--- config.mk ---
export PLATFORM = asap7
export DESIGN_NAME = tile_scheduler
export DESIGN_NICKNAME = d
export VERILOG_FILES = /design/src/rtl/tile_scheduler_pkg.sv /design/src/rtl/sched_delay_line.sv /design/src/rtl/tile_scheduler.sv
export SDC_FILE = /design/constraint.sdc
export NUM_CORES = 1
export LEC_CHECK = 0
export BUFFER_PORTS_ARGS = -buffer_cell BUFx2_ASAP7_75t_R
export CAP_MARGIN = 20
export CORE_ASPECT_RATIO = 0.75
export CORE_MARGIN = 1.5
export CORE_UTILIZATION = 40
export CORNER = BC
export DETAILED_ROUTE_END_ITERATION = 10
export PLACE_DENSITY = 0.61
export SLEW_MARGIN = 20
export SYNTH_ARGS = -nofsm -noshare
export SYNTH_HDL_FRONTEND = slang
export SYNTH_HIERARCHICAL = 1
export SYNTH_MINIMUM_KEEP_SIZE = 0
export SYNTH_SLANG_ARGS = --single-unit
--- constraint.sdc ---
# times in ps, capacitances in fF
create_clock -name clk_i -period 400 [get_ports clk_i]
set_clock_uncertainty 15 [all_clocks]
set_input_delay 20 -clock clk_i [delete_from_list [all_inputs] [get_ports clk_i]]
set_output_delay 20 -clock clk_i [all_outputs]
set_load 1 [all_outputs]
--- src/rtl/tile_scheduler_pkg.sv ---
// Shared configuration for the tile scheduler: array/super-matrix geometry,
// derived tile counts, address/counter widths and the FSM state type.
package tile_scheduler_pkg;

    localparam int SYS_ROWS     = 2;
    localparam int SYS_COLS     = 2;
    localparam int SUPER_W_ROWS = 8;
    localparam int SUPER_W_COLS = 8;
    localparam int SUPER_A_ROWS = 12;

    localparam int TR        = SUPER_W_ROWS / SYS_ROWS;
    localparam int TC        = SUPER_W_COLS / SYS_COLS;
    localparam int NUM_TILES = TR * TC;
    localparam int PIPE_LAT  = 1 + SYS_ROWS + SYS_COLS - 1;

    // $clog2 yields 0 for a depth of 1; a zero-width vector is not legal.
    function automatic int clog2_min1(input int value);
        return (value <= 1) ? 1 : $clog2(value);
    endfunction

    localparam int W_ADDR_W   = clog2_min1(NUM_TILES * SYS_ROWS);
    localparam int A_ADDR_W   = clog2_min1(TR * SUPER_A_ROWS);
    localparam int ACC_ADDR_W = clog2_min1(TC * SUPER_A_ROWS);

    localparam int K_W  = clog2_min1(SYS_ROWS);
    localparam int I_W  = clog2_min1(SUPER_A_ROWS);
    localparam int D_W  = clog2_min1(PIPE_LAT);
    localparam int TR_W = clog2_min1(TR);
    localparam int TC_W = clog2_min1(TC);

    localparam logic [K_W-1:0]  K_LAST  = K_W'(SYS_ROWS - 1);
    localparam logic [I_W-1:0]  I_LAST  = I_W'(SUPER_A_ROWS - 1);
    localparam logic [D_W-1:0]  D_LAST  = D_W'(PIPE_LAT - 1);
    localparam logic [TR_W-1:0] TR_LAST = TR_W'(TR - 1);
    localparam logic [TC_W-1:0] TC_LAST = TC_W'(TC - 1);

    typedef enum logic [2:0] {
        ST_IDLE     = 3'd0,
        ST_LOAD_W   = 3'd1,
        ST_STREAM_A = 3'd2,
        ST_DRAIN    = 3'd3,
        ST_FINISH   = 3'd4
    } tile_sched_state_e;

endpackage

--- src/rtl/sched_delay_line.sv ---
// WIDTH x DEPTH shift register with synchronous clear and a shift enable;
// carries the accumulator-write request alongside the array pipeline.
module sched_delay_line #(
    parameter int WIDTH = 8,
    parameter int DEPTH = 4
) (
    input  logic             clk_i,
    input  logic             clr_i,
    input  logic             en_i,
    input  logic [WIDTH-1:0] d_i,
    output logic [WIDTH-1:0] q_o
);

    logic [WIDTH-1:0] stage_q [DEPTH];

    // Clear wins over enable so an abort also drops in-flight writes.
    always_ff @(posedge clk_i) begin
        if (clr_i) begin
            for (int s = 0; s < DEPTH; s++) begin
                stage_q[s] <= '0;
            end
        end else if (en_i) begin
            stage_q[0] <= d_i;
            for (int s = 1; s < DEPTH; s++) begin
                stage_q[s] <= stage_q[s-1];
            end
        end
    end

    assign q_o = stage_q[DEPTH-1];

endmodule

--- src/rtl/tile_scheduler.sv ---
// Tile scheduler: walks the weight super-matrix tile by tile (column-major, tr
// innermost), issuing weight loads, activation streams and delayed acc writes.
module tile_scheduler
    import tile_scheduler_pkg::*;
(
    input  logic                  clk_i,
    input  logic                  rst_i,
    input  logic                  start_i,
    input  logic                  hold_i,
    output logic                  busy_o,
    output logic                  done_o,
    output logic                  w_rd_en_o,
    output logic [W_ADDR_W-1:0]   w_rd_addr_o,
    output logic                  w_load_o,
    output logic                  a_rd_en_o,
    output logic [A_ADDR_W-1:0]   a_rd_addr_o,
    output logic                  acc_wr_en_o,
    output logic [ACC_ADDR_W-1:0] acc_wr_addr_o,
    output logic                  acc_accumulate_o
);

    localparam int DL_W = ACC_ADDR_W + 2;

    if ((SUPER_W_ROWS % SYS_ROWS) != 0) begin : g_chk_rows
        $error("SUPER_W_ROWS must be a multiple of SYS_ROWS");
    end
    if ((SUPER_W_COLS % SYS_COLS) != 0) begin : g_chk_cols
        $error("SUPER_W_COLS must be a multiple of SYS_COLS");
    end

    tile_sched_state_e state_q, state_d;
    logic [K_W-1:0]    k_q, k_d;
    logic [I_W-1:0]    i_q, i_d;
    logic [D_W-1:0]    dr_q, dr_d;
    logic [TR_W-1:0]   tr_q, tr_d;
    logic [TC_W-1:0]   tc_q, tc_d;
    logic              w_load_q;
    logic              advance_s;
    logic              w_rd_en_s;
    logic              a_rd_en_s;
    logic [DL_W-1:0]   dl_in_s;
    logic [DL_W-1:0]   dl_out_s;

    // hold freezes everything except IDLE, where start must still be taken.
    assign advance_s = ~hold_i | (state_q == ST_IDLE);

    // State and counter registers.
    always_ff @(posedge clk_i) begin
        if (rst_i) begin
            state_q  <= ST_IDLE;
            k_q      <= '0;
            i_q      <= '0;
            dr_q     <= '0;
            tr_q     <= '0;
            tc_q     <= '0;
            w_load_q <= 1'b0;
        end else if (advance_s) begin
            state_q  <= state_d;
            k_q      <= k_d;
            i_q      <= i_d;
            dr_q     <= dr_d;
            tr_q     <= tr_d;
            tc_q     <= tc_d;
            w_load_q <= w_rd_en_s;
        end
    end

    // Next-state, counter advance and raw read enables.
    always_comb begin
        state_d   = state_q;
        k_d       = k_q;
        i_d       = i_q;
        dr_d      = dr_q;
        tr_d      = tr_q;
        tc_d      = tc_q;
        w_rd_en_s = 1'b0;
        a_rd_en_s = 1'b0;
        case (state_q)
            ST_IDLE: begin
                if (start_i) begin
                    state_d = ST_LOAD_W;
                    k_d     = '0;
                    i_d     = '0;
                    dr_d    = '0;
                    tr_d    = '0;
                    tc_d    = '0;
                end else begin
                    state_d = ST_IDLE;
                end
            end
            ST_LOAD_W: begin
                w_rd_en_s = 1'b1;
                if (k_q == K_LAST) begin
                    k_d     = '0;
                    state_d = ST_STREAM_A;
                end else begin
                    k_d = k_q + K_W'(1);
                end
            end
            ST_STREAM_A: begin
                a_rd_en_s = 1'b1;
                if (i_q == I_LAST) begin
                    i_d     = '0;
                    state_d = ST_DRAIN;
                end else begin
                    i_d = i_q + I_W'(1);
                end
            end
            ST_DRAIN: begin
                if (dr_q != D_LAST) begin
                    dr_d = dr_q + D_W'(1);
                end else if (tr_q != TR_LAST) begin
                    dr_d    = '0;
                    tr_d    = tr_q + TR_W'(1);
                    state_d = ST_LOAD_W;
                end else if (tc_q != TC_LAST) begin
                    dr_d    = '0;
                    tr_d    = '0;
                    tc_d    = tc_q + TC_W'(1);
                    state_d = ST_LOAD_W;
                end else begin
                    dr_d    = '0;
                    tr_d    = '0;
                    tc_d    = '0;
                    state_d = ST_FINISH;
                end
            end
            ST_FINISH: begin
                state_d = ST_IDLE;
            end
            default: begin
                state_d = ST_IDLE;
            end
        endcase
    end

    // Request entering the pipeline: {write enable, acc address, accumulate}.
    assign dl_in_s = {a_rd_en_s,
                      ACC_ADDR_W'(int'(tc_q) * SUPER_A_ROWS + int'(i_q)),
                      (tr_q != '0)};

    sched_delay_line #(
        .WIDTH (DL_W),
        .DEPTH (PIPE_LAT)
    ) u_delay_line (
        .clk_i (clk_i),
        .clr_i (rst_i),
        .en_i  (~hold_i),
        .d_i   (dl_in_s),
        .q_o   (dl_out_s)
    );

    assign busy_o           = (state_q != ST_IDLE);
    assign done_o           = (state_q == ST_FINISH) & ~hold_i;
    assign w_rd_en_o        = w_rd_en_s & ~hold_i;
    assign w_rd_addr_o      = W_ADDR_W'((int'(tc_q) * TR + int'(tr_q)) * SYS_ROWS + int'(k_q));
    assign w_load_o         = w_load_q & ~hold_i;
    assign a_rd_en_o        = a_rd_en_s & ~hold_i;
    assign a_rd_addr_o      = A_ADDR_W'(int'(tr_q) * SUPER_A_ROWS + int'(i_q));
    assign acc_wr_en_o      = dl_out_s[DL_W-1] & ~hold_i;
    assign acc_wr_addr_o    = dl_out_s[DL_W-2:1];
    assign acc_accumulate_o = dl_out_s[0];

endmodule

# Word level (Yosys, flattened, before mapping)
# Memory sizes are Yosys's and may differ from the RTL's.
# Cells that the tools add are included.
# totals
ram_bits,32
n_memories,1
inputBits,4
ff_bits,15
# op_classes
n_eq_ne,13
n_mux,34
multipliers,2
n_addsub,9
reduce_logical,12
bitwise,11
# memory_table
memory,words,word_bits,read_ports,rd_ports_with_merged_regs,wr,line,text
u_delay_line.stage_q,4,8,4,0,4,sched_delay_line.sv:14,logic [WIDTH-1:0] stage_q [DEPTH];
# ops
op,count
2-to-1 mux 8 bit,4
inequality test 2 bit (second input constant),8
2-to-1 mux 3 bit,5
2-to-1 mux 2 bit,7
adder 6 x 4 -> 6 bit,2
one-hot mux 2 bit (2 select lines),3
one-hot mux 3 bit (4 select lines),1
2-to-1 mux 1 bit,10
AND reduction 3 bit,3
multiplier 2 x 2 -> 4 bit (second input constant),2
2-to-1 mux 4 bit,2
one-hot mux 4 bit (2 select lines),1
AND reduction 4 bit,2
nonzero test 2 bit,4
adder 2 x 1 -> 2 bit (second input constant),3
equality test 3 x 2 -> 1 bit (second input constant),2
adder 5 x 1 -> 5 bit,1
bitwise AND 1 bit,5
bitwise OR 1 bit,5
AND reduction 5 bit,1
adder 4 x 1 -> 4 bit (second input constant),1
adder 4 x 2 -> 4 bit,1
equality test 4 bit (second input constant),1
equality test 3 x 1 -> 1 bit (second input constant),1
other kinds (6),6

# Logic depth before layout (Yosys ltp)
# Gate-level depths: netlist of run 1.
# depth
ltp_word,5
depth_mapped,7
depth_no_buf,6

# By module
# Netlist of run 1, hierarchy kept.
# by_module_without_submodules
module,seq_area_each_um2,area_each_um2,cells_per_inst,n_inst
sched_delay_line,9.331,19.071,139,1
tile_scheduler,4.374,16.271,140,1

# Least setup slack after synthesis of run 1
# OpenSTA, ideal clock, no wires.
# synth_path
path_kind,register -> register
start,reg state_q[0]
end,reg tr_q[0]
arrival_ps,163.9
path_stages_with_launch,7
period_less_slack_ps,193.9
path_slack_ps,206.1
setup_ps,15.0
path_cell_list,DFFHQNx1 BUFx6f AND4x2 AO31x2 AND3x1 AND3x1 OR2x2
# synth_between
elab_chain_cells,3
elab_cells_between_ends,8
classes_between,3 x eq/ne; 1 x mux; 1 x bitwise; 3 x reduce/logical
# synth_rtl
item,line,text
start: declaration,tile_scheduler.sv:31,"tile_sched_state_e state_q, state_d;"
start signal: assignment,tile_scheduler.sv:58,state_q <= state_d;
equality test 3 x 2 -> 1 bit or zero test 3 bit (tied branches),"tile_scheduler.sv:78, tile_scheduler.sv:45",
"inequality test 2 bit (no source line), or another cell as far along",n/a,
AND reduction 4 bit (no source line),n/a,
end signal: assignment,tile_scheduler.sv:62,tr_q <= tr_d;
end: declaration,tile_scheduler.sv:35,"logic [TR_W-1:0] tr_q, tr_d;"
# Parallel ways exist; a longest one is shown, timed or not.
# A chain may end at the register's enable or synchronous reset.

# Final worst setup path of run 1
# layout_path
start,reg tr_q[0]
end,out a_rd_addr_o[4]
# layout_between
elab_chain_cells,2
# layout_rtl
item,line,text
multiplier 2 x 2 -> 4 bit,tile_scheduler.sv:159,assign a_rd_addr_o = A_ADDR_W'(int'(tr_q) * SUPER_A_ROWS + int'(i_q));
adder 6 x 4 -> 6 bit,tile_scheduler.sv:159,
end: declaration,tile_scheduler.sv:16,"output logic [A_ADDR_W-1:0] a_rd_addr_o,"
# Every way passes these cells.

==> results.md, run 1 <==
- Outcome: completed
- Post-DRT Antenna Nets: 0
- Vias after detailed routing: roughly 2200
- GRT Util Overall: under 10%
- Share of the synthesized area in the top cell type: 38.8%
- Critical path launch point type: flip-flop
- Fin worst setup slack: 158 ps
- Flops & latches, synth: 47
- DRC viols: 0
- PD cells: between 10000 and 15000 nW/um^2
- Yosys warns: 33
- Worst path buffer plus inverter count: 1
- Clock share of power: 23.5%
- Routed len/inst: 1.58 um
- Crit path time final: 242 ps
- # setup viols final: 0
- CP most frequent cell: XNOR2x2
- Leak: 23.8 nW
- Largest cells by area after synthesis: DFFHQNx1 39%, OA211x2 8.9%, NAND2x1 7.2%, INVx1 5.3%, NOR2x1 4.2%
- CTS tree: done
- Total Die Area: 154 sq um
- Initial DRC count: 66
- Kind of cell adding the most delay to the critical path: flip-flops
- WL final: 560 um
- Synth top cells by count: 47 x DFFHQNx1, 43 x INVx1, 29 x NAND2x1, 27 x OA211x2, 17 x NOR2x1
- Average vias per placed instance: 6.25
- Crit path cell chain: XNOR2x2 > FAx1 > XNOR2x2 > BUFx2
- Highest clock rate: 4140 MHz
- TritonCTS Buffers: 5
- Ys flop type: DFFHQNx1
- M3 wire length: 231 um
- Die height: 11.1 um
- Slew headroom: 59.6%
- Worst-Skew Late Latency: roughly 44 ps
- MaxCap Viol Count: 0
- Combinational group share of total power: 28.9%
- Clock slew at reported path FFs: 22 ps
- Die width: roughly 14 um
- Kind of critical path: reg2out
- Layout fillers: 426
- Crit path largest cell delay: approximately 65 ps
- M4 WL: 30 um
- WP data arrival: 207 ps
- Synthesized area: 35.3 sq um
- Drt first pass iters: 4
- Peak VDD IR: ~4600 uV
- CTS Root Cell: BUFx4
- DPL Wire Length: 387 um
- # IOs: 28
- Mean Syn Cell Area: 0.127 sq um
- Fin crit share: 60.4%
- P&R area growth vs syn: 6.39%
- Setup crit end kind: primary output
- P_sw: 143 uW
- Routed M2 length: 278 um
- Switching Fraction: between 30% and 40%
- Register area share after synthesis: 38.8%
- Number of global-route vias before repair: 2036
- Mapped Nets: 285
- Count of final hold-check violations: 0
- Count leader, synth: DFFHQNx1
- Largest net degree at the start of global routing: 46
- Crit Path Max Fanout: 10
- Antenna diodes: 0
- Setup TNS: 0 ps
- Starting density of the core: 41.8%
- CTS resizes: 0
- CTS sink cnt: 47
- Max-slew violations: 0
- Post-synth ARST share: 0%
- Highest-delay cell along the critical path: DFFHQNx1
- # rows: 29
- RD Place Congestion: 0.552
- First-pass GRT wire length: 923 um
- H-Tree Depth: 2
- Total grt overflow: 0
- Seq pwr share: 47.6%
- RSZ-0062 raised after global routing: no
- Worst hold-check path type: in2reg
- Area leader, netlist: DFFHQNx1
- R2r setup slk: 188 ps
- Share of post-route cells with drive strength above 1: 40.1%
- Nets: 302
- Worst-margin pin slew: 129 ps
- Count of cell types in the netlist: 37
- Internal power: between 200 and 300 uW
- CORE AREA: 84.6 sq um
- CP required: ~370 ps
- Maximum clock insertion buffer count: 2
- Cells after Synth: 279
- PortBufs: 27
- Post-place setup slack: 181 ps
-- layout make-up --
| cell class | count | area [sq um] | share of cell area [%] |
|---|---|---|---|
| clock inverters | 3 | 0.292 | 0.775 |
| flip-flops and latches | 47 | 13.7 | 36.4 |
| well taps | 58 | 1.69 | 4.50 |
| repair buffers | 33 | 2.48 | 6.59 |
| inverters | 47 | 2.16 | 5.74 |
| multi-input cells | 162 | 16.8 | 44.6 |
| clock buffers | 5 | 0.510 | 1.36 |
-- state kept, by name, indices dropped and copies added (netlist names) --
register              flops
tc_q                      2
i_q                       4
w_load_q                  1
u_delay_line/stage_q     32
tr_q                      2
state_q                   3
dr_q                      2
k_q                       1
-- kinds of logic after synthesis --
logic type,count (synthesis),share of synthesized area (%)
and+or+nand+nor,91,23.5
buffers and inverters,70,13.8
DFF,47,38.8
adders and majority gates,2,1.16
xor gates and xnor gates,6,2.72
AOI/OAI and AO/OA,63,20.0
-- power groups by stage --
stage	clock network (mW)	logic [mW]	registers (mW)
after floorplan	0	0.126	0.207
after global placement	0	0.124	0.213
after detailed placement	0	0.124	0.214
after CTS	0.105	0.126	0.207
after global routing	0.109	0.132	0.207
final	0.102	0.126	0.207
-- worst min-delay path: stages --
cell and delay, ps:
BUFx2 10, BUFx2 18, OR3x1 13, OA21x2 12
NOR2x1 6
-- cell usage in the layout, fill, tap and decap left out, types with 4 or more instances in the layout --
| cell | n |
|---|---|
| OA211x2 | 27 |
| OR3x1 | 7 |
| NOR2x1 | 17 |
| NAND2x1 | 29 |
| BUFx4 | 5 |
| AO32x1 | 5 |
| AND3x1 | 7 |
| AO21x1 | 11 |
| INVx1 | 43 |
| DFFHQNx1 | 47 |
| OA21x2 | 13 |
| AND2x2 | 14 |
| XNOR2x2 | 4 |
| OR2x2 | 5 |
| BUFx2 | 32 |
-- layer usage --
| metal | share of wire, % | vias up | track usage (%) |
|---|---|---|---|
| M1 | - | 934 | - |
| M2 | 50 | 1195 | 11.4 |
| M3 | 41 | 69 | 7.53 |
| M4 | 5.4 | 22 | 1.62 |
| M5 | 3.4 | 0 | 1.73 |
| M6 | 0 | 0 | 0 |
| M7 | 0 | - | 0 |
-- stage by stage --
stage | util [%] | instances | power, mW | hold WS, ps | cell area (sq um)
final | 44.5 | 355 | 0.435 | 7.05 | 37.6
after global placement | 43.1 | 342 | 0.338 | 25.8 | 36.4
after floorplan | - | 279 | 0.332 | 19.9 | 35.3
after global routing | 44.5 | 355 | 0.449 | 7.13 | 37.6
after detailed placement | 43.1 | 342 | 0.338 | 26.1 | 36.4
after CTS | 44.5 | 355 | 0.438 | 6.25 | 37.6
-- repair_timing --
item | 4_1_cts | 5_1_grt
hold buffers | 5 | 0
endpoints found under the hold margin | 7 | 0
setup buffers | 0 | 0
-- path summary, 6_finish.rpt --
path / startpoint / to / depth (start not counted)
max: tr_q[0] / a_rd_addr_o[4] / 4
min: hold_i / dr_q[0] / 5
max reg2reg: state_q[2] / tr_q[0] / 5
min reg2reg: u_delay_line/stage_q[3][4] / u_delay_line/stage_q[3][4] / 2
(Power assumes the default switching activity.)
==> run 2, diff against run 1 <==
Clock period 400 ps to 240 ps, I/O delays scaled along.
==> run 2 against run 1 <==
Compared with the run above: first-iteration DRC count is 83% higher; critical endpoint unchanged; register-to-register slack worse by 160 ps; critical path depth stayed put; clock power is 95% higher.
==> results.md, run 2 (synthesized netlist as in run 1, its figures left out) <==
- Inst Count DP: 346
- Worst-margin pin slew: about 96 ps
- Post-DRT Antenna Nets: 0
- Maximum clock insertion buffer count: 2
- Outcome: completed
- P&R area growth vs syn: 8.29%
- CP most frequent cell: XNOR2x2
- Total grt overflow: 0
- Reg with most FFs: u_delay_line/stage_q
- Starting density of the core: roughly two fifths
- Initial DRC count: around 120
- Share of post-route cells with drive strength above 1: between 40% and 50%
- H-Tree Depth: 2
- Critical path launch point type: flip-flop
- First-pass GRT wire length: 959 um
- Vias after detailed routing: about 2300
- Setup TNS: 0 ps
- RD Place Congestion: 0.542
- Crit Path Max Fanout: 6
- Clock slew at reported path FFs: 23 ps
- DPL Wire Length: about 400 um
- Area after DPL: roughly 37 sq um
- Kind of cell adding the most delay to the critical path: XOR/XNOR gates
- Total Die Area: 154 sq um
- PortBufs: 27
- Setup crit end kind: primary output
- Worst path buffer plus inverter count: 1
- Kind of critical path: reg2out
- Max reg flops: 32
- Slew headroom: 69.8%
- Most common cell after layout, fill and taps aside: DFFHQNx1
- WL final: 579 um
- Count of final hold-check violations: 0
- # rows: 29
- MaxCap Viol Count: 0
- Worst-Skew Late Latency: roughly 44 ps
- Top flop regs: u_delay_line/stage_q (32), i_q (4), state_q (3)
- Peak VDD IR: 10000 uV
- # IOs: 28
- DRC viols: 0
- Crit path largest cell delay: 56 ps
- Largest net degree at the start of global routing: 67
- Nets: 308
- RSZ-0062 raised after global routing: no
- Leak: around 25 nW
- Die width: 13.9 um
- Max-slew violations: 0
- TritonCTS Buffers: 5
- PD cells: roughly 20000 nW/um^2
- Average vias per placed instance: 6.28
- CTS tree: done
- CTS Root Cell: BUFx4
- WP data arrival: approximately 200 ps
- Most frequent cells in the layout: 47 x DFFHQNx1, 43 x INVx1, 34 x BUFx2, 29 x NAND2x1, 27 x OA211x2
- Highest-delay cell along the critical path: DFFHQNx1
- GRT Util Overall: 4.70%
- # setup viols final: 0
- Drt first pass iters: 3
- Highest clock rate: 4490 MHz
- Non-Filler Instances: 361
- Design Power: 758 uW
- Die height: 11.1 um
- Antenna diodes: 0
- CORE AREA: 84.6 sq um
- Hold_ws: 2.37 ps
- Crit path time final: 223 ps
- CTS sink cnt: 47
- Crit path cell chain: XNOR2x2 > FAx1 > XNOR2x2 > BUFx2
- Number of global-route vias before repair: 2048
- Worst hold-check path type: in2reg
- Final instance area: 38.3 sq um
- Postcts setup bufs: 0
- CP required: 213 ps
- Fin crit share: 92.8%
- R2r setup slk: around 31 ps
- Routed len/inst: 1.60 um
run 2: worst paths after layout:
check,from,to,cells past startpoint
hold reg to reg,u_delay_line/stage_q[3][7],u_delay_line/stage_q[3][7],2
setup reg to reg,state_q[1],tr_q[0],5
setup / recovery,tr_q[0],a_rd_addr_o[4],4
hold / removal,hold_i,state_q[2],5
run 2: power breakdown:
part / switching [mW] / internal [mW] / leakage, nW
clock network: 0.113 / 0.0867 / 0.805
logic: 0.111 / 0.107 / 16.1
registers: 0.0193 / 0.322 / 7.67
run 2: per-layer routing:
layer  GRT usage [%]  routed length (um)  share of wire [%]
M2              12.2                 274                 47
M3              7.67                 243                 42
M4              1.57                  45                7.8
M5              1.54                  16                2.8
M6                 0                   0                  0
M7                 0                   0                  0
run 2: repair_timing:
item / 4_1_cts / 5_1_grt
endpoints found under the hold margin: 8 / 0
resized for setup: 0 / 0
hold buffers: 7 / 0
run 2: area by class of cell:
cell class | instances | area, sq um
fillers | 468 | 46.3
multi-input cells | 162 | 16.8
flip-flops and latches | 47 | 13.7
repair buffers | 39 | 2.97
inverters | 47 | 2.16
well taps | 58 | 1.69
clock buffers | 6 | 0.744
clock inverters | 2 | 0.233
run 2: worst min-delay path: cells and delay by family:
family	cells	cell delay [ps]
buffers and inverters	2	28
AND/OR/NAND/NOR	2	21
AO/OA/AOI/OAI	1	13
run 2: through the flow:
stage	worst slack (ps)	utilization [%]
after global placement	34.6	43.5
final	17.2	45.3
after global routing	11.5	45.3
after floorplan	46.1	-
after detailed placement	31.8	43.5
after CTS	15.1	45.3
==> run 3, diff against run 2 <==
Settings changed: HOLD_SLACK_MARGIN set to 5.0, PLACE_DENSITY 0.61 to 0.58.
==> run 3 against run 2 <==
Compared with the run above: worst setup slack better by 0.68 ps; non-clock buffer count stayed put; register-to-register slack worse by 7 ps; routed wire length is 2.2% lower; worst hold slack better by 8.4 ps; first-iteration DRC count is 36% lower; via count is 1.9% lower; sequential share of layout area is 0.18 points higher; clock power is 15% lower.
==> results.md, run 3 (synthesized netlist as in run 1, its figures left out) <==
- Outcome: completed
- Highest clock rate: 4500 MHz
- Max-slew violations: 0
- Number of global-route vias before repair: 2049
- Clock slew at reported path FFs: about 22 ps
- Reg2reg start: state_q[2]
- Worst-Skew Late Latency: 45 ps
- Non-Filler Instances: 361
- P&R area growth vs syn: 7.76%
- Worst-margin pin slew: between 80 and 90 ps
- Post-DRT Antenna Nets: 0
- Maximum clock insertion buffer count: 2
- Worst hold-check path type: in2reg
- Fin worst setup slack: 17.9 ps
- DRC viols: 0
- CTS tree: done
- M3 wire length: 229 um
- Critical path launch point type: flip-flop
- WL final: approximately 570 um
- Nets: roughly 310
- PD cells: 19100 nW/um^2
- Inst Count DP: 345
- Crit path time final: ~220 ps
- Die height: 11.1 um
- Reg with most FFs: u_delay_line/stage_q
- Fin crit share: between 90 and 100%
- RD Place Congestion: 0.570
- CORE AREA: 84.6 sq um
- Die width: approximately 14 um
- First-pass GRT wire length: 928 um
- RSZ-0062 raised after global routing: no
- Setup crit end kind: primary output
- Antenna diodes: 0
- WP data arrival: around 200 ps
- Peak VDD IR: 4730 uV
- Slew headroom: approximately 73%
- Top flop regs: u_delay_line/stage_q (32), i_q (4), state_q (3)
- Setup TNS: 0 ps
- M4 WL: 40 um
- Routed len/inst: 1.57 um
- Routed M2 length: 279 um
- Total grt overflow: 0
- Share of post-route cells with drive strength above 1: 41.3%
- FF-to-FF path depth: 5
- CP required: around 210 ps
- PortBufs: 27
- Hold Path End: state_q[2]
- DPL Wire Length: 396 um
- Total Die Area: around 150 sq um
- Most frequent cells in the layout: 47 x DFFHQNx1, 43 x INVx1, 35 x BUFx2, 29 x NAND2x1, 27 x OA211x2
- Count of final hold-check violations: 0
- Initial DRC count: 77
- Starting density of the core: 41.8%
- Average vias per placed instance: 6.16
- Leak: around 24 nW
- Post-place setup slack: 24.7 ps
- H-Tree Depth: 2
- # rows: 29
- Kind of critical path: reg2out
- Vias after detailed routing: 2223
- Postcts setup bufs: 0
- Crit Path Max Fanout: 6
- Hold path cells: 6
- Drt first pass iters: 3
- CTS sink cnt: 47
- # setup viols final: 0
- R2r setup slk: 24 ps
- Final Util: 45.0%
- Max reg flops: 32
- Largest net degree at the start of global routing: 65
- Hold Crit Start: rst_i
- Most common cell after layout, fill and taps aside: DFFHQNx1
- # IOs: 28
- MaxCap Viol Count: 0
- TritonCTS Buffers: 5
- GRT Util Overall: 4.55%
- Worst R2R End: tr_q[0]
- CTS Root Cell: BUFx4
## run 3: final cells by class
| type | instances | area [sq um] |
|---|---|---|
| fillers | 466 | 46.5 |
| multi-input cells | 162 | 16.8 |
| flip-flops and latches | 47 | 13.7 |
| repair buffers | 39 | 2.96 |
| inverters | 47 | 2.16 |
| well taps | 58 | 1.69 |
| clock buffers | 5 | 0.510 |
| clock inverters | 3 | 0.292 |
## run 3: worst max-delay path by stage
stage / from / to / slack (ps) / cells past startpoint
after floorplan: state_q[0] / tr_q[0] / 46 / 6
after global placement: state_q[2] / tr_q[0] / 28 / 5
after detailed placement: state_q[2] / tr_q[0] / 25 / 5
after CTS: tr_q[1] / a_rd_addr_o[4] / 17 / 4
after global routing: tr_q[1] / a_rd_addr_o[4] / 13 / 4
final: tr_q[1] / a_rd_addr_o[4] / 18 / 4
## run 3: layer usage
metal | share of wire, % | up-vias | GRT usage (%)
M3 | 40 | 76 | 7.51
M4 | 7.1 | 18 | 2.00
M1 | - | 946 | -
M2 | 49 | 1183 | 11.4
M5 | 2.8 | 0 | 1.33
M6 | 0 | 0 | 0
M7 | 0 | - | 0
## run 3: report_power, final
part	total [mW]	internal (mW)	leakage [nW]	switching [mW]
clock	0.170	0.0603	0.609	0.110
sequential	0.341	0.322	7.67	0.0198
combinational	0.216	0.107	16.0	0.109
total	0.727	0.489	24.2	0.238
## run 3: what timing repair did
| action | in CTS | in global routing |
|---|---|---|
| hold endpoints to repair | 10 | 0 |
| hold buffers | 8 | 0 |
| gates resized for setup | 0 | 0 |
## run 3: stage by stage
stage	total power, mW	cell area, sq um	hold slack (ps)
6_report	0.727	38.1	10.7
5_1_grt	0.753	38.1	12.9
4_1_cts	0.732	38.1	10.6
3_5_place_dp	0.565	36.7	18.0
3_3_place_gp	0.566	36.7	18.2
2_1_floorplan	0.554	35.3	11.9
## run 3: worst max-delay path, cell delays in order, from the launching register on
cell and delay (ps):
DFFHQNx1 55, XNOR2x2 33, FAx1 19, XNOR2x2 29, BUFx2 14
